The PDK used here is IHP SG13G2 with a modified .lib file: the timing, capacitance and power values were changed, while the .lef, .gds and wire RC files are unchanged. All results below are for the modified .lib, and differ from what the original PDK gives.

==> config.mk <==
export PLATFORM = ihp-sg13g2
export DESIGN_NAME = fetch_unit
export DESIGN_NICKNAME = d
export VERILOG_FILES = /design/src/rtl/fetch_unit.sv
export SDC_FILE = /design/constraint.sdc
export NUM_CORES = 1
export LEC_CHECK = 0
export ABC_AREA = 1
export BUFFER_PORTS_ARGS = -buffer_cell sg13g2_buf_2
export CAP_MARGIN = 25
export CORE_MARGIN = 25
export CORE_UTILIZATION = 32
export DETAILED_ROUTE_END_ITERATION = 10
export LIB_FILES = /design/modified/sg13g2_stdcell_typ_1p20V_25C.lib
export MAX_ROUTING_LAYER = Metal4
export PLACE_DENSITY = 0.56
export SLEW_MARGIN = 40
export SYNTH_ARGS = -nofsm -noshare
export SYNTH_HDL_FRONTEND = slang
export SYNTH_SLANG_ARGS = --single-unit
==> constraint.sdc <==
create_clock -name clk_i -period 6.5 [get_ports clk_i]
set_clock_uncertainty 0.2 [all_clocks]
set_input_delay 0.325 -clock clk_i [delete_from_list [all_inputs] [get_ports clk_i]]
set_output_delay 0.325 -clock clk_i [all_outputs]
set_load 0.1 [all_outputs]
==> src/rtl/fetch_unit.sv <==
// Instruction fetch unit: issues sequential instruction-memory reads,
// buffers the returned words with their addresses in a small prefetch FIFO
// and hands them to the consumer under a valid/ready handshake. Supports
// halting, redirection to a new fetch address and asynchronous reset.

package pkg_config;
    parameter int INST_WIDTH = 32;
endpackage

module fetch_unit
    import pkg_config::*;
#(
    parameter logic [31:0] RESET_PC   = 32'h0000_0000,
    parameter int          FIFO_DEPTH = 2
) (
    input  logic                  clk_i,
    input  logic                  rst_ni,
    input  logic                  halt_i,
    input  logic                  redirect_i,
    input  logic [31:0]           redirect_pc_i,
    output logic                  imem_req_o,
    output logic [31:0]           imem_addr_o,
    input  logic [INST_WIDTH-1:0] imem_rdata_i,
    output logic                  instr_valid_o,
    input  logic                  instr_ready_i,
    output logic [INST_WIDTH-1:0] instr_o,
    output logic [31:0]           instr_pc_o
);

    localparam int PTR_W = $clog2(FIFO_DEPTH);
    localparam int CNT_W = $clog2(FIFO_DEPTH + 1);
    localparam int OCC_W = CNT_W + 1;

    typedef enum logic [1:0] {
        ST_BOOT,
        ST_FETCH,
        ST_HALTED
    } state_e;

    state_e state_q;

    logic [31:0]      fetch_pc_q,    fetch_pc_d;
    logic             inflight_q,    inflight_d;
    logic [31:0]      inflight_pc_q, inflight_pc_d;
    logic [CNT_W-1:0] count_q,       count_d;
    logic [PTR_W-1:0] rd_ptr_q,      rd_ptr_d;
    logic [PTR_W-1:0] wr_ptr_q,      wr_ptr_d;

    logic [INST_WIDTH-1:0] buf_data_q [FIFO_DEPTH];
    logic [31:0]           buf_pc_q   [FIFO_DEPTH];

    logic             pop;
    logic             push;
    logic             req;
    logic [OCC_W-1:0] occupancy;
    logic [OCC_W-1:0] occupancy_limit;

    function automatic logic [PTR_W-1:0] ptr_inc(input logic [PTR_W-1:0] p);
        return (p == PTR_W'(FIFO_DEPTH - 1)) ? '0 : p + PTR_W'(1);
    endfunction

    // Handshake, push qualification and request gating.
    always_comb begin
        pop  = (count_q != '0) && instr_ready_i;
        // A response whose request is being squashed by a redirect is dropped.
        push = inflight_q && !redirect_i;
        // Slots already claimed (buffered plus in flight) must stay below the
        // depth once this cycle's pop frees one, so the FIFO cannot overflow.
        occupancy       = OCC_W'(count_q) + OCC_W'(inflight_q);
        occupancy_limit = OCC_W'(FIFO_DEPTH) + OCC_W'(pop);
        req = (state_q == ST_FETCH) && !redirect_i && (occupancy < occupancy_limit);
    end

    // Next-state computation for fetch address, in-flight tracking and FIFO pointers.
    always_comb begin
        // NOTE: every signal gets a default here so no path leaves a value unassigned and infers a latch.
        fetch_pc_d    = fetch_pc_q;
        inflight_d    = req;
        inflight_pc_d = fetch_pc_q;
        count_d       = count_q;
        rd_ptr_d      = rd_ptr_q;
        wr_ptr_d      = wr_ptr_q;
        if (redirect_i) begin
            // Flush everything; a coinciding pop is already owned by the consumer.
            fetch_pc_d = redirect_pc_i & ~32'd3;
            inflight_d = 1'b0;
            count_d    = '0;
            rd_ptr_d   = '0;
            wr_ptr_d   = '0;
        end else begin
            if (req) begin
                fetch_pc_d = fetch_pc_q + 32'd4;
            end
            if (push) begin
                wr_ptr_d = ptr_inc(wr_ptr_q);
            end
            if (pop) begin
                rd_ptr_d = ptr_inc(rd_ptr_q);
            end
            case ({push, pop})
                2'b10:   count_d = count_q + CNT_W'(1);
                2'b01:   count_d = count_q - CNT_W'(1);
                default: count_d = count_q;
            endcase
        end
    end

    // Control state FSM: BOOT for exactly one cycle, then FETCH or HALTED following halt_i.
    always_ff @(posedge clk_i or negedge rst_ni) begin
        if (!rst_ni) begin
            state_q <= ST_BOOT;
        end else begin
            case (state_q)
                ST_BOOT:   state_q <= halt_i ? ST_HALTED : ST_FETCH;
                ST_FETCH:  if (halt_i)  state_q <= ST_HALTED;
                ST_HALTED: if (!halt_i) state_q <= ST_FETCH;
                default:   state_q <= ST_BOOT;
            endcase
        end
    end

    // Datapath control registers.
    always_ff @(posedge clk_i or negedge rst_ni) begin
        // NOTE: sequential state uses non-blocking assignments so every register samples pre-edge values.
        if (!rst_ni) begin
            fetch_pc_q    <= RESET_PC;
            inflight_q    <= 1'b0;
            inflight_pc_q <= '0;
            count_q       <= '0;
            rd_ptr_q      <= '0;
            wr_ptr_q      <= '0;
        end else begin
            fetch_pc_q    <= fetch_pc_d;
            inflight_q    <= inflight_d;
            inflight_pc_q <= inflight_pc_d;
            count_q       <= count_d;
            rd_ptr_q      <= rd_ptr_d;
            wr_ptr_q      <= wr_ptr_d;
        end
    end

    // Prefetch buffer storage: write the returning word and its address at the tail.
    always_ff @(posedge clk_i) begin
        // NOTE: storage has no reset; entries are only visible while count is non-zero and outputs are gated otherwise.
        if (push) begin
            buf_data_q[wr_ptr_q] <= imem_rdata_i;
            buf_pc_q[wr_ptr_q]   <= inflight_pc_q;
        end
    end

    assign imem_req_o    = req;
    assign imem_addr_o   = fetch_pc_q;
    assign instr_valid_o = (count_q != '0);
    assign instr_o       = instr_valid_o ? buf_data_q[rd_ptr_q] : '0;
    assign instr_pc_o    = instr_valid_o ? buf_pc_q[rd_ptr_q]   : '0;

endmodule
==> ihp-sg13g2_excerpts/config.mk <==
# Excerpt of ihp-sg13g2/config.mk
# A value set with ?= is a default, which the design's own settings replace.
export DONT_USE_CELLS += \
sg13g2_lgcp_1 \
sg13g2_sighold \
sg13g2_slgcp_1 \
sg13g2_dfrbp_2
export CORE_MARGIN ?= 17.5
export PLACE_DENSITY ?= 0.65
export MIN_ROUTING_LAYER    ?= Metal2
export MAX_ROUTING_LAYER    ?= Metal5
==> ihp-sg13g2_excerpts/tech.lef <==
# Excerpt of ihp-sg13g2/lef/sg13g2_tech.lef
LAYER Metal1
  TYPE ROUTING ;
  DIRECTION HORIZONTAL ;
  PITCH 0.42 ;
  WIDTH 0.16 ;
END Metal1
LAYER Metal2
  TYPE ROUTING ;
  DIRECTION VERTICAL ;
  PITCH 0.48 ;
  WIDTH 0.20 ;
END Metal2
LAYER Metal3
  TYPE ROUTING ;
  DIRECTION HORIZONTAL ;
  PITCH 0.42 ;
  WIDTH 0.20 ;
END Metal3
LAYER Metal4
  TYPE ROUTING ;
  DIRECTION VERTICAL ;
  PITCH 0.48 ;
  WIDTH 0.20 ;
END Metal4
LAYER Metal5
  TYPE ROUTING ;
  DIRECTION HORIZONTAL ;
  PITCH 0.42 ;
  WIDTH 0.20 ;
END Metal5
# Excerpt of ihp-sg13g2/lef/sg13g2_stdcell.lef
SITE CoreSite
  CLASS CORE ;
  SIZE 0.48 BY 3.78 ;
END CoreSite
==> ihp-sg13g2_excerpts/setRC.tcl <==
# Excerpt of ihp-sg13g2/setRC.tcl
# kohm/um and pF/um, for estimates until the routed wires are extracted.
set_layer_rc -layer Metal2 -resistance 2.53519E-03 -capacitance 1.69121E-04
set_layer_rc -layer Metal3 -resistance 1.54329E-03 -capacitance 1.82832E-04
set_layer_rc -layer Metal4 -resistance 6.31424E-04 -capacitance 1.66454E-04
set_layer_rc -layer Metal5 -resistance 6.84051E-04 -capacitance 8.57431E-05
set_wire_rc -signal -resistance 2.07259E-03 -capacitance 1.73072E-04
set_wire_rc -clock -resistance 2.48603E-03 -capacitance 1.44812E-04
==> ihp-sg13g2_excerpts/modified/cells.lib <==
/* Modified .lib (not the original IHP SG13G2 values) */
/* An excerpt, not the whole library; the values are the modified ones that the flow read. It holds,
   for a selection of cell families, the type with the most instances after synthesis of run 1. It
   also covers part of the worst setup path after layout of run 1. Some of that path's arcs have
   their delay table, with only the index points near the path's slews and loads. Further tables are
   examples, with their first few index points only. Everything else is left out. */
/* /design/modified/sg13g2_stdcell_typ_1p20V_25C.lib (modified) */
library (sg13g2_stdcell_typ_1p20V_25C) {
  delay_model : table_lookup;
  capacitive_load_unit (1,pf);
  leakage_power_unit : "1pW";
  time_unit : "1ns";
  voltage_unit : "1V";
  nom_voltage : 1.2;
  power_lut_template (POWER_7x7ds1) {
    variable_1 : input_transition_time;
    variable_2 : total_output_net_capacitance;
  }
  lu_table_template (TIMING_DELAY_7x7ds1) {
    variable_1 : input_net_transition;
    variable_2 : total_output_net_capacitance;
  }
  power_lut_template (passive_POWER_7x1ds1) {
    variable_1 : input_transition_time;
  }
  cell (sg13g2_a21oi_1) {
    area : 9.072;
    cell_leakage_power : 109.898;
    pin (Y) {
      direction : "output";
      function : "!((A1*A2)+B1)";
      timing () {
        related_pin : "A1";
        timing_sense : negative_unate;
        timing_type : combinational;
        cell_rise (TIMING_DELAY_7x7ds1) {
          index_1 ("0.0186, 0.0966");
          index_2 ("0.001, 0.0234, 0.039");
          values ( \
            "0.0469102, 0.178703, 0.268736", \
            "0.0726478, 0.211162, 0.301619" \
          );
        }
      }
      internal_power () {
        related_pin : "B1";
        rise_power (POWER_7x7ds1) {
          index_1 ("0.0186, 0.0966");
          index_2 ("0.001, 0.0234");
          values ( \
            "0.00231502, 0.00277691", \
            "0.00225366, 0.00252001" \
          );
        }
      }
    }
    pin (A1) {
      direction : "input";
      capacitance : 0.00337559;
    }
    pin (A2) {
      direction : "input";
      capacitance : 0.00341543;
    }
    pin (B1) {
      direction : "input";
      capacitance : 0.00322368;
    }
  }
  cell (sg13g2_and3_1) {
    area : 12.7008;
    cell_leakage_power : 192.127;
    pin (X) {
      direction : "output";
      function : "(A*B*C)";
      timing () {
        related_pin : "A";
        timing_sense : positive_unate;
        timing_type : combinational;
        cell_rise (TIMING_DELAY_7x7ds1) {
          index_1 ("0.0186, 0.0966, 0.174");
          index_2 ("0.001, 0.0234, 0.039");
          values ( \
            "0.0988904, 0.182059, 0.230418", \
            "0.13387, 0.2176, 0.266276", \
            "0.159334, 0.244752, 0.293453" \
          );
        }
      }
    }
    pin (A) {
      direction : "input";
      capacitance : 0.00322036;
    }
    pin (B) {
      direction : "input";
      capacitance : 0.0031933;
    }
    pin (C) {
      direction : "input";
      capacitance : 0.00320355;
    }
  }
  cell (sg13g2_buf_1) {
    area : 7.2576;
    cell_leakage_power : 178.714;
    pin (X) {
      direction : "output";
      function : "A";
      timing () {
        related_pin : "A";
        timing_sense : positive_unate;
        timing_type : combinational;
        cell_rise (TIMING_DELAY_7x7ds1) {
          index_1 ("0.0966, 0.174, 0.3294, 0.6408");
          index_2 ("0.0234, 0.039, 0.0648, 0.108");
          values ( \
            "0.171612, 0.221806, 0.304393, 0.442778", \
            "0.196396, 0.246494, 0.329221, 0.46742", \
            "0.23311, 0.283114, 0.365467, 0.503503", \
            "0.286359, 0.335935, 0.418183, 0.555706" \
          );
        }
      }
    }
    pin (A) {
      direction : "input";
      capacitance : 0.00276134;
    }
  }
  cell (sg13g2_buf_2) {
    area : 9.072;
    pin (X) {
      direction : "output";
      function : "A";
      timing () {
        related_pin : "A";
        timing_sense : positive_unate;
        timing_type : combinational;
        cell_fall (TIMING_DELAY_7x7ds1) {
          index_1 ("0.0186, 0.0966");
          index_2 ("0.078, 0.1296");
          values ( \
            "0.181362, 0.247463", \
            "0.224678, 0.290738" \
          );
        }
      }
    }
    pin (A) {
      direction : "input";
      capacitance : 0.0031955;
    }
  }
  cell (sg13g2_dfrbpq_1) {
    area : 48.9888;
    cell_leakage_power : 668.776;
    pin (Q) {
      direction : "output";
      function : "IQ";
      timing () {
        related_pin : "CLK";
        timing_sense : non_unate;
        timing_type : rising_edge;
        cell_fall (TIMING_DELAY_7x7ds1) {
          index_1 ("0.0186, 0.0966");
          index_2 ("0.001, 0.0234");
          values ( \
            "0.149656, 0.202844", \
            "0.186137, 0.239447" \
          );
        }
      }
    }
    pin (CLK) {
      direction : "input";
      capacitance : 0.00240962;
      internal_power () {
        rise_power (passive_POWER_7x1ds1) {
          index_1 ("0.0186, 0.0966, 0.174");
          values ( \
            "0.0119305, 0.0115133, 0.0115419" \
          );
        }
      }
    }
    pin (D) {
      direction : "input";
      capacitance : 0.00123507;
    }
    pin (RESET_B) {
      direction : "input";
      capacitance : 0.00442539;
    }
    ff (IQ,IQN) {
      clear : "RESET_B'";
      clocked_on : "CLK";
      next_state : "D";
    }
  }
  cell (sg13g2_inv_1) {
    area : 5.4432;
    cell_leakage_power : 78.124;
    pin (Y) {
      direction : "output";
      function : "!(A)";
      timing () {
        related_pin : "A";
        timing_sense : negative_unate;
        timing_type : combinational;
        cell_rise (TIMING_DELAY_7x7ds1) {
          index_1 ("0.0186, 0.0966, 0.174");
          index_2 ("0.001, 0.0234");
          values ( \
            "0.0234438, 0.0967825", \
            "0.0454101, 0.145212", \
            "0.0563836, 0.183574" \
          );
        }
      }
    }
    pin (A) {
      direction : "input";
      capacitance : 0.00301082;
    }
  }
  cell (sg13g2_nand2_1) {
    area : 7.2576;
    cell_leakage_power : 96.6823;
    pin (Y) {
      direction : "output";
      function : "!(A*B)";
      timing () {
        related_pin : "A";
        timing_sense : negative_unate;
        timing_type : combinational;
        cell_rise (TIMING_DELAY_7x7ds1) {
          index_1 ("0.0186, 0.0966, 0.174");
          index_2 ("0.001, 0.0234");
          values ( \
            "0.0238539, 0.0912033", \
            "0.0458909, 0.135989", \
            "0.0568883, 0.171473" \
          );
        }
      }
    }
    pin (A) {
      direction : "input";
      capacitance : 0.00294365;
    }
    pin (B) {
      direction : "input";
      capacitance : 0.00303768;
    }
  }
  cell (sg13g2_nor2_1) {
    area : 7.2576;
    cell_leakage_power : 74.6312;
    pin (Y) {
      direction : "output";
      function : "!(A+B)";
      timing () {
        related_pin : "B";
        timing_sense : negative_unate;
        timing_type : combinational;
        cell_rise (TIMING_DELAY_7x7ds1) {
          index_1 ("0.0186, 0.0966");
          index_2 ("0.0234, 0.039, 0.0648");
          values ( \
            "0.149417, 0.2296, 0.361503", \
            "0.180837, 0.261109, 0.393521" \
          );
        }
      }
      internal_power () {
        related_pin : "B";
        rise_power (POWER_7x7ds1) {
          index_1 ("0.0186, 0.0966, 0.174");
          index_2 ("0.001, 0.0234");
          values ( \
            "0.00270526, 0.00321125", \
            "0.00260423, 0.00290449", \
            "0.00279085, 0.0028777" \
          );
        }
      }
    }
    pin (A) {
      direction : "input";
      capacitance : 0.00279743;
    }
    pin (B) {
      direction : "input";
      capacitance : 0.00268554;
    }
  }
  cell (sg13g2_nor3_1) {
    area : 9.072;
    pin (Y) {
      direction : "output";
      function : "!(A+B+C)";
      timing () {
        related_pin : "A";
        timing_sense : negative_unate;
        timing_type : combinational;
        cell_fall (TIMING_DELAY_7x7ds1) {
          index_1 ("0.174, 0.3294");
          index_2 ("0.001, 0.0234");
          values ( \
            "0.0689586, 0.143989", \
            "0.0915303, 0.192856" \
          );
        }
      }
    }
    pin (A) {
      direction : "input";
      capacitance : 0.0027701;
    }
    pin (B) {
      direction : "input";
      capacitance : 0.00278048;
    }
    pin (C) {
      direction : "input";
      capacitance : 0.00266686;
    }
  }
  cell (sg13g2_o21ai_1) {
    area : 9.072;
    cell_leakage_power : 160.833;
    pin (Y) {
      direction : "output";
      function : "!((A1+A2)*B1)";
      timing () {
        related_pin : "A1";
        timing_sense : negative_unate;
        timing_type : combinational;
        cell_rise (TIMING_DELAY_7x7ds1) {
          index_1 ("0.0186, 0.0966");
          index_2 ("0.001, 0.0234");
          values ( \
            "0.0748625, 0.250462", \
            "0.10679, 0.286756" \
          );
        }
      }
    }
    pin (A1) {
      direction : "input";
      capacitance : 0.00421444;
    }
    pin (A2) {
      direction : "input";
      capacitance : 0.00417575;
    }
    pin (B1) {
      direction : "input";
      capacitance : 0.00401204;
    }
  }
  cell (sg13g2_tiehi) {
    area : 7.2576;
    cell_leakage_power : 93.4864;
    pin (L_HI) {
      direction : "output";
      function : "1";
    }
  }
  cell (sg13g2_xnor2_1) {
    area : 14.5152;
    cell_leakage_power : 175.29;
    pin (Y) {
      direction : "output";
      function : "!(A^B)";
      timing () {
        related_pin : "A";
        timing_sense : non_unate;
        timing_type : combinational;
        cell_rise (TIMING_DELAY_7x7ds1) {
          index_1 ("0.0186, 0.0966");
          index_2 ("0.001, 0.0234");
          values ( \
            "0.055484, 0.190143", \
            "0.0835766, 0.222955" \
          );
        }
      }
    }
    pin (A) {
      direction : "input";
      capacitance : 0.00697102;
    }
    pin (B) {
      direction : "input";
      capacitance : 0.0063095;
    }
  }
}
(results with the modified .lib)
# Cells and area after synthesis of run 1, for the excerpt's cell types
# cell_type n total_area_um2
set synth_cell_usage {}
lappend synth_cell_usage {nor2_1 267 1937.8}
lappend synth_cell_usage {dfrbpq_1 191 9356.9}
lappend synth_cell_usage {a21oi_1 134 1215.6}
lappend synth_cell_usage {inv_1 86 468.1}
lappend synth_cell_usage {nor3_1 66 598.8}
lappend synth_cell_usage {buf_1 60 435.5}
lappend synth_cell_usage {o21ai_1 29 263.1}
lappend synth_cell_usage {nand2_1 23 166.9}
lappend synth_cell_usage {xnor2_1 13 188.7}
lappend synth_cell_usage {and3_1 1 12.7}
lappend synth_cell_usage {tiehi 1 7.3}
lappend synth_cell_usage {{types not in the excerpt (16)} 68 755.5}
lappend synth_cell_usage {{all cells} 939 15406.8}

# Slew, load and delay along the final worst setup path of run 1
# With extracted wires. A load is pins plus wire; the timer also models wire resistance, so a delay can differ from the table's value at that load.
dict set report layout_path_start {
  path_type {register to output}
  launch_clk_at_ns 0.4674
}
# cell_type pins edges wire_delay_in_ns in_slew_ns fanout output_load_pF arc_delay_ns
set layout_path_arcs {}
lappend layout_path_arcs {dfrbpq_1 CLK->Q rise->fall 0.0000 0.0292 4 0.0172 0.1930}
lappend layout_path_arcs {nor2_1 B->Y fall->rise 0.0001 0.0588 7 0.0339 0.2191}
lappend layout_path_arcs {buf_1 A->X rise->rise 0.0004 0.2568 8 0.0463 0.2886}
lappend layout_path_arcs {buf_1 A->X rise->rise 0.0016 0.2233 8 0.0414 0.2652}
lappend layout_path_arcs {buf_1 A->X rise->rise 0.0006 0.2004 8 0.0461 0.2748}
lappend layout_path_arcs {buf_1 A->X rise->rise 0.0014 0.2220 8 0.0369 0.2506}
lappend layout_path_arcs {buf_1 A->X rise->rise 0.0010 0.1800 8 0.0392 0.2478}
lappend layout_path_arcs {nor3_1 A->Y rise->fall 0.0006 0.1903 1 0.0060 0.0888}
lappend layout_path_arcs {buf_2 A->X fall->fall 0.0001 0.0577 1 0.1050 0.2360}
dict set report layout_capture {
  arrival_time_ns 2.5394
  required_ns 5.9750
  path_slack_ns 3.4356
}

(results with the modified .lib)
==> results.json, run 1 <==
{
  "outcome": "finished, violations left",
  "violations": "fanout limit",
  "synthToLayoutAreaGrowth_pct": 33.5,
  "hold_viol_final": 0,
  "ys_seq_area_frac": 0.607,
  "clockRootBuffer": "buf_8",
  "maxSlewHeadroom": 0.867,
  "hold_path.class": "flip-flop to flip-flop",
  "syn_inst": 939,
  "synth_cell_types": 27,
  "peakVddDrop_mv": 2.46,
  "synth.top_cell.area_share": 0.607,
  "fin_setup_tns_ns": 0,
  "design_power_total_w": 0.00499,
  "post_cts.repair.setup_buffers": 0,
  "die_x_um": 269,
  "synth_area_leader_cell": "dfrbpq_1",
  "period_share": 0.471,
  "path_max_fanout": 8,
  "p_seq_frac": 0.472,
  "synth_area_leaders": "dfrbpq_1, nor2_1, a21oi_1",
  "powerDensity_nw_per_um2": 242,
  "holdWs_ns": 0.0308,
  "rsz0062_at_grt": "false",
  "cts.path.max_buffers": 3,
  "grt.total_usage": 0.0818,
  "cts_tree": "done",
  "cts_made_buffers": 49,
  "placedCellCount": 1251,
  "p_clk_frac": 0.224,
  "setup_viol": 0,
  "die_h_um": 269,
  "maxCapViolCount": 0,
  "core_area_um2": 47200,
  "drv_slew": 0,
  "clk_latency_ns": 0.47,
  "grt_first_pass_wirelength_um": 50300,
  "tightest_slew_ns": 0.334,
  "drc": 0,
  "taps": 0,
  "final_common_cell": "nor2_1",
  "multi_input_area_um2": 5100,
  "netlist_area_um2": 15400,
  "p_sw_frac": 0.326,
  "seqCellArea_um2": 9360,
  "numPortBuffers": 160,
  "antenna_found_initial": 0,
  "critPathRequiredTime_ns": 5.97,
  "final_cell_mix": "nor2_1, dfrbpq_1, buf_2, a21oi_1, tiehi",
  "diodes": 0,
  "gp_congestion": 0.654,
  "critPathArrivalTime_ns": 2.54,
  "grt_overflow_total": 0,
  "cts.sinks": 191,
  "dp_hpwl_um": 24300,
  "min_period_ns": 3.06,
  "wirelength_um": 32100,
  "initial_utilization": 0.327,
  "synth_seq_cells": 191,
  "grt_pass1_vias": 7725,
  "postRouteAntennaNets": 0,
  "syn_area_per_cell_um2": 16.4,
  "fin_nets": 1439,
  "crit_type": "flip-flop to output pin",
  "p_int_w": 0.00336,
  "vias_per_cell": 5.19,
  "synth_top_flop_cell": "dfrbpq_1",
  "comb_power_share": 0.305,
  "postCtsHoldBufs": 68,
  "dr.pass1.iters": 5,
  "crit_path_end_kind": "output pin",
  "yosys_warnings": 1,
  "dieArea_um2": 72600,
  "grt_max_degree": 17,
  "critPathLaunchType": "flip-flop",
  "htree_levels": 5,
  "power.switching_w": 0.00163,
  "cts_resized": 0,
  "drv_fanout": 1,
  "leakage_nw": 2790,
  "drt_iter0_drc": 226,
  "ioPinCount": 167,
  "drive_gt1_frac": 0.161,
  "fmax_mhz": 326,
  "cts.clk_slew.worst_paths_ns": 0.03,
  "final-instance-count-excl-fill": 1369,
  "std_cell_rows": 57,
  "wl_per_cell_um": 23.4,
  "vias": 7109,
  "fillers": 2893
}
-- layout make-up --
| class | count | area share |
|---|---|---|
| clock buffer | 50 | 0.0735 |
| inverter | 87 | 0.0231 |
| multi-input combinational | 598 | 0.248 |
| sequential | 191 | 0.455 |
| tie | 128 | 0.0452 |
| timing repair buffer | 315 | 0.155 |
-- sequential cells by signal, indices dropped and copies added (netlist names) --
name and cells:
buf_data_q 64, buf_pc_q 60, count_q 2, imem_addr_o 30, inflight_pc_q 30, inflight_q 1, rd_ptr_q 1, state_q 2
wr_ptr_q 1
-- worst paths after layout --
kind | slack [ns] | from | cells past startpoint | endpoint
max in group asynchronous | 4.49 | rst_ni | 7 | inflight_pc_q[23]
min in group asynchronous | 0.29 | rst_ni | 2 | imem_addr_o[11]
min reg2reg | 0.03 | imem_addr_o[16] | 0 | inflight_pc_q[16]
max | 3.44 | count_q[1] | 8 | instr_o[11]
min | 0.03 | imem_addr_o[16] | 0 | inflight_pc_q[16]
max reg2reg | 3.51 | imem_addr_o[3] | 13 | imem_addr_o[21]
-- per-stage QoR --
step | utilization | worst slack (ns) | area, um^2
2_1_floorplan | - | 3.71 | 16300
3_3_place_gp | 0.381 | 3.66 | 17900
3_5_place_dp | 0.381 | 3.61 | 17900
4_1_cts | 0.436 | 3.32 | 20600
5_1_grt | 0.436 | 3.10 | 20600
6_report | 0.436 | 3.44 | 20600
-- synth_stat cells, types with 2 or more instances --
cell and number:
nor2_1 267, inv_1 86, buf_1 60, nor2b_1 3, xor2_1 2, xnor2_1 13
a21oi_1 134, nand2b_1 8, o21ai_1 29, nand2_2 2, nand2_1 23, nand3_1 10
dfrbpq_1 191, nor3_2 6, a22oi_1 28, nor3_1 66
-- routing by layer --
layer | global-route usage | vias to the layer above | share of wire | routed length (um)
Metal4 | 0 | 0 | 0.0076 | 243
Metal2 | 0.140 | 3130 | 0.53 | 17000
Metal3 | 0.100 | 50 | 0.46 | 14800
Metal5 | - | - | 0 | 0
Metal1 | - | 3929 | - | -
-- critical path: stages, from the launching register on --
cell and delay [ns]:
dfrbpq_1 0.19, nor2_1 0.22, buf_1 0.29, buf_1 0.27, buf_1 0.27, buf_1 0.25, buf_1 0.25, nor3_1 0.09
buf_2 0.24
-- power groups by stage --
stage	Sequential, W	Clock, W	Combinational [W]
after floorplan	0.00243	0	0.00111
after global placement	0.00237	0	0.00150
after detailed placement	0.00237	0	0.00151
after CTS	0.00236	0.00114	0.00154
after global routing	0.00238	0.00120	0.00164
final	0.00235	0.00111	0.00152
-- kinds of logic after synthesis --
kind of cell,share of synthesized area
xor gates and xnor gates,0.0141
buffers and inverters,0.0606
other,0.000942
DFF,0.607
and+or+nand+nor,0.199
AOI/OAI and AO/OA,0.117
(Power assumes the default switching activity.)
==> run 2, diff against run 1 <==
- ABC_AREA: 1 -> 0
- PLACE_DENSITY: 0.56 -> 0.58
- clock period: 6.5 -> 2.8 ns (I/O delays scaled with it)
(results with the modified .lib)
==> run 2 against run 1 <==
The flow still finishes with violations (fanout limit). Core utilization is 0.069 points higher. Sequential power rose by 110%. Non-clock buffer count down 5. Largest cell class unchanged. Largest power group unchanged.
==> results.json, run 2 <==
{
  "outcome": "finished, violations left",
  "violations": "fanout limit",
  "vias": 6023,
  "cts_made_buffers": 49,
  "postRouteAntennaNets": 0,
  "grt_first_pass_wirelength_um": 47100,
  "wl_metal3_um": 15300,
  "synth_area_leader_cell": "dfrbpq_1",
  "syn_inst": 732,
  "worstPathCellList": "buf_1, buf_1, buf_1, buf_1, nand2_1, a21oi_1, buf_2",
  "setup_ws_ns": 0.473,
  "grt_pass1_vias": 6690,
  "drc": 0,
  "critPathArrivalTime_ns": 1.99,
  "cts.sinks": 191,
  "drive_gt1_frac": 0.193,
  "critPathRequiredTime_ns": 2.46,
  "dp_hpwl_um": 24000,
  "rsz0062_at_grt": "false",
  "period_share": 0.831,
  "critPathSlowestCell": "buf_2",
  "yosys_warnings": 1,
  "path_max_fanout": 8,
  "synth_most_common_cell": "dfrbpq_1",
  "critPathMostFrequentCell": "buf_1",
  "gp_congestion": 0.706,
  "hold_start": "halt_i",
  "slowest_delay_ns": 0.29,
  "cts.path.max_buffers": 3,
  "grt_max_degree": 17,
  "dieArea_um2": 72600,
  "r2r_slack_ns": 0.73,
  "critPathLaunchType": "flip-flop",
  "synth_seq_cells": 191,
  "grt_overflow_total": 0,
  "synth_cell_types": 30,
  "top_register": "buf_data_q",
  "core_area_um2": 47200,
  "std_cell_rows": 57,
  "hold_path.class": "primary input to flip-flop",
  "vias_per_cell": 5.17,
  "antenna_found_initial": 0,
  "maxCapViolCount": 0,
  "netlist_area_um2": 15400,
  "crit_buf_inv": 5,
  "clk_latency_ns": 0.47,
  "die_h_um": 269,
  "crit_path_end_kind": "output pin",
  "powerDensity_nw_per_um2": 407,
  "grt_use_metal4": 0,
  "cts_resized": 0,
  "wirelength_um": 31200,
  "wl_per_cell_um": 26.8,
  "final_common_cell": "dfrbpq_1",
  "taps": 0,
  "r2r-end": "imem_addr_o[26]",
  "leakage_nw": 2850,
  "synth_top_flop_cell": "dfrbpq_1",
  "synth.top_cell.area_share": 0.607,
  "cts_tree": "done",
  "ys_seq_area_frac": 0.607,
  "die_x_um": 269,
  "crit_start": "rd_ptr_q",
  "holdPathEnd": "state_q[0]",
  "ioPinCount": 167,
  "htree_levels": 5,
  "r2r_cells": 6,
  "drv_slew": 0,
  "grt_use_metal3": 0.102,
  "crit_type": "flip-flop to output pin",
  "drv_fanout": 1,
  "initial_utilization": 0.327,
  "use_metal2": 0.128,
  "hold_viol_final": 0,
  "clockRootBuffer": "buf_8",
  "worstHoldPathCells": 3,
  "metal2Wirelength_um": 15800,
  "maxSlewHeadroom": 0.803,
  "fin_nets": 1234,
  "largest_reg_flops": 64,
  "tightest_slew_ns": 0.493,
  "synth_area_leaders": "dfrbpq_1, mux2_1, nand2_1",
  "cts.clk_slew.worst_paths_ns": 0.03,
  "drt_iter0_drc": 168,
  "min_period_ns": 2.33,
  "syn_area_per_cell_um2": 21.0,
  "timing.rr.start": "imem_addr_o[2]",
  "wl_metal4_um": 100,
  "setup_viol": 0,
  "peakVddDrop_mv": 6.25,
  "final_cell_mix": "dfrbpq_1, buf_2, mux2_1, tiehi, nand2_1",
  "synthToLayoutAreaGrowth_pct": 33.7,
  "pre_cts_ws_ns": 0.712,
  "reg_top3": "buf_data_q (64), buf_pc_q (60)",
  "numPortBuffers": 160,
  "diodes": 0,
  "yosys-top-cells-count": "dfrbpq_1, mux2_1, nand2_1",
  "fmax_mhz": 430,
  "fin_setup_tns_ns": 0,
  "grt.total_usage": 0.0786,
  "busiest_layer": "Metal2",
  "cpLargestDelayFamily": "buffers and inverters",
  "dr.pass1.iters": 4
}
[run 2: cell count changes after synthesis, sizes merged, moves of 57 or more]
cell	previous run	this run
a21oi	134	65
inv	87	10
mux2	0	127
nand2	25	97
nand2b	8	65
nor2	268	12
nor3	72	8
[run 2: worst register-to-register path, stage delays in order, from the launching register on]
cell and delay [ns]:
dfrbpq_1 0.24, nand4_1 0.31, nor4_2 0.38, nand3_1 0.43, nor3_2 0.15, xnor2_1 0.11
mux2_1 0.14
[run 2: timing repair]
item	4_1_cts	5_1_grt
setup buffers	0	0
hold buffers	67	0
hold endpoints to repair	118	0
[run 2: cell type report]
cell class                 instances  area, um^2
tie                              128         929
fill                            2761       26600
multi-input combinational        475        5560
sequential                       191        9360
timing repair buffer             310        3190
inverter                          10        54.4
clock buffer                      50        1510
[run 2: logic make-up (layout without fill, tap and decap cells)]
kind of cell | Yosys count | count (layout) | synth area share
AO/OA/AOI/OAI | 98 | 98 | 0.0591
XOR/XNOR | 31 | 31 | 0.0292
buffers and inverters | 64 | 370 | 0.0307
flip-flops | 191 | 191 | 0.607
multiplexers | 127 | 127 | 0.150
other | 2 | 128 | 0.000942
AND/OR/NAND/NOR | 219 | 219 | 0.123
[run 2: worst max-delay path by stage]
stage | end | cells past startpoint
after floorplan | imem_addr_o[26] | 8
after global placement | imem_addr_o[22] | 6
after detailed placement | imem_addr_o[26] | 6
after CTS | instr_o[2] | 7
after global routing | instr_o[2] | 7
final | instr_o[2] | 7
[run 2: per-stage QoR]
stage               hold WS (ns)  cell area [um^2]   util  total power (W)  cells
floorplan               -0.00889             16300      -          0.00555    858
global placement          0.0286             18000  0.382          0.00578   1047
detailed placement        0.0302             18000  0.382          0.00579   1047
CTS                       0.0159             20600  0.437          0.00846   1164
global route             0.00632             20600  0.437          0.00870   1164
finish                    0.0317             20600  0.437          0.00839   1164
[run 2: per-layer routing]
metal   share of wire  up-vias
Metal1              -     3374
Metal2           0.51     2624
Metal3           0.49       25
Metal4         0.0032        0
Metal5              0        -
[run 2: where the power goes]
part	internal [W]	switching [W]	total, W
registers	0.00466	0.000188	0.00485
clock network	0.00173	0.000855	0.00258
logic	0.000431	0.000526	0.000958
==> run 3, diff against run 2 <==
- ABC_AREA: 0 -> 1
- PLACE_DENSITY: 0.58 -> 0.56
- clock period: 2.8 -> 2.4 ns (I/O delays scaled with it)
(results with the modified .lib)
==> run 3 against run 2 <==
The run still ends with fanout limit unresolved. Register-to-register slack worse by 0.68 ns. Via count is 22% higher. Worst setup slack got worse by 0.43 ns. Sequential power up 32%. Non-clock buffer count rose by 54. Critical path depth rose by 9. Combinational power grew to 5.7 times the previous value. Critical endpoint is now imem_addr_o[29]. Largest power group unchanged. Highest routed layer unchanged.
==> results.json, run 3 (synthesized netlist as in run 1, its figures left out) <==
{
  "critPathRequiredTime_ns": 2.55,
  "rsz0062_at_grt": "true",
  "cts.clk_slew.worst_paths_ns": 0.03,
  "powerDensity_nw_per_um2": 655,
  "critPathLaunchType": "flip-flop",
  "initial_utilization": 0.327,
  "cts.sinks": 191,
  "holdWs_ns": 0.0131,
  "numPortBuffers": 160,
  "period_share": 0.981,
  "gp_congestion": 0.641,
  "antenna_found_initial": 0,
  "setup_ws_ns": 0.0464,
  "cts_made_buffers": 49,
  "fillers": 2733,
  "crit_path_end_kind": "flip-flop",
  "reg_top3": "buf_data_q (64), buf_pc_q (60)",
  "std_cell_rows": 57,
  "final_common_cell": "nor2_1",
  "path_max_fanout": 5,
  "critPathMostFrequentCell": "nor3_2",
  "hold_start": "imem_addr_o[5]",
  "holdPathEnd": "inflight_pc_q[5]",
  "dp_hpwl_um": 25400,
  "htree_levels": 5,
  "maxSlewHeadroom": 0.748,
  "slowest_delay_ns": 0.19,
  "grt_first_pass_wirelength_um": 51900,
  "fmax_mhz": 425,
  "place_area_um2": 19600,
  "clockRootBuffer": "buf_8",
  "crit_type": "flip-flop to flip-flop",
  "critPathSlowestCell": "nand3_1",
  "grt_max_degree": 17,
  "critPathArrivalTime_ns": 2.50,
  "fin_setup_tns_ns": 0,
  "grt.total_usage": 0.0838,
  "leakage_nw": 2690,
  "vias_per_cell": 5.16,
  "dr.pass1.iters": 4,
  "dieArea_um2": 72600,
  "drv_fanout": 1,
  "postRouteAntennaNets": 0,
  "crit_buf_inv": 1,
  "cts.path.max_buffers": 3,
  "wirelength_um": 33600,
  "taps": 0,
  "r2r_slack_ns": 0.05,
  "r2r_cells": 16,
  "die_x_um": 269,
  "pre_cts_ws_ns": 0.0628,
  "grt_overflow_total": 0,
  "timing.rr.start": "imem_addr_o[2]",
  "setup_viol": 0,
  "post-route-util": 0.480,
  "diodes": 0,
  "violations": "fanout limit",
  "hold_path.class": "flip-flop to flip-flop",
  "largest_reg_flops": 64,
  "cpLargestDelayFamily": "simple AND/OR/NAND/NOR gates",
  "outcome": "finished, violations left",
  "drc": 0,
  "min_period_ns": 2.35,
  "core_area_um2": 47200,
  "fin_nets": 1488,
  "grt_pass1_vias": 7891,
  "drv_slew": 0,
  "r2r-end": "imem_addr_o[29]",
  "top_register": "buf_data_q",
  "vias": 7321,
  "synthToLayoutAreaGrowth_pct": 47.0,
  "drive_gt1_frac": 0.183,
  "tightest_slew_ns": 0.632,
  "clk_latency_ns": 0.48,
  "worstHoldPathCells": 0,
  "wl_per_cell_um": 23.7,
  "hold_viol_final": 0,
  "ioPinCount": 167,
  "drt_iter0_drc": 248,
  "final_cell_mix": "nor2_1, dfrbpq_1, buf_2, a21oi_1, tiehi",
  "worstPathCellList": "nand2_2, nor3_2, nand3_1, nor3_2, nand3_1, nor3_2, nand3_1, nor3_2, nand3_1, nor3_2, nand2_2, buf_1, nor2_2, nor2_1, o21ai_1, nand2_1",
  "design_area_um2": 22600,
  "die_h_um": 269,
  "cts_tree": "done",
  "maxCapViolCount": 0,
  "peakVddDrop_mv": 4.56
}
run 3: cell count changes in the layout (fill, tap and decap cells not counted), moves of 16 or more:
cell | before | now
a21oi_1 | 64 | 134
buf_2 | 166 | 136
buf_1 | 74 | 101
nor2_1 | 12 | 264
mux2_1 | 127 | 0
buf_16 | 16 | 54
a22oi_1 | 1 | 28
dlygate4sd3_1 | 67 | 83
nor3_1 | 7 | 61
nand2_1 | 97 | 22
nand2b_1 | 65 | 8
inv_1 | 10 | 84
run 3: cell type report:
type	instances	area, um^2	area share
clock buffer	51	1520	0.0671
inverter	87	483	0.0213
multi-input combinational	598	5160	0.228
sequential	191	9370	0.414
tie	128	929	0.0410
timing repair buffer	364	5180	0.229
run 3: where the power goes:
group	switching, W	internal [W]
Clock	0.000996	0.00202
Combinational	0.00334	0.00209
Sequential	0.000320	0.00606
Total	0.00465	0.0102
run 3: repair_timing:
| item | 4_1_cts | 5_1_grt |
|---|---|---|
| endpoints found under the setup margin | 23 | 35 |
| hold endpoints to repair | 134 | 2 |
| gates resized for setup | 7 | 15 |
| setup buffers | 0 | 13 |
| hold buffers | 82 | 1 |
| pin swaps | 0 | 11 |
run 3: per-layer routing:
layer	routed length [um]	global-route usage
Metal4	212	0
Metal2	18000	0.145
Metal5	0	-
Metal3	15400	0.101
run 3: worst max-delay path by stage:
stage	start	to	slack (ns)	depth (start not counted)
2_1_floorplan	imem_addr_o[3]	imem_addr_o[31]	-0.19	15
3_3_place_gp	imem_addr_o[3]	imem_addr_o[31]	0.12	16
3_5_place_dp	imem_addr_o[2]	imem_addr_o[31]	0.06	16
4_1_cts	rd_ptr_q	instr_pc_o[20]	0.02	6
5_1_grt	imem_addr_o[2]	imem_addr_o[31]	-0.12	15
6_report	imem_addr_o[2]	imem_addr_o[29]	0.05	16
run 3: metrics by stage:
step | power, W | cells
detailed placement | 0.0118 | 1272
finish | 0.0148 | 1419
global placement | 0.0117 | 1272
floorplan | 0.00958 | 1065
CTS | 0.0149 | 1405
global route | 0.0155 | 1419
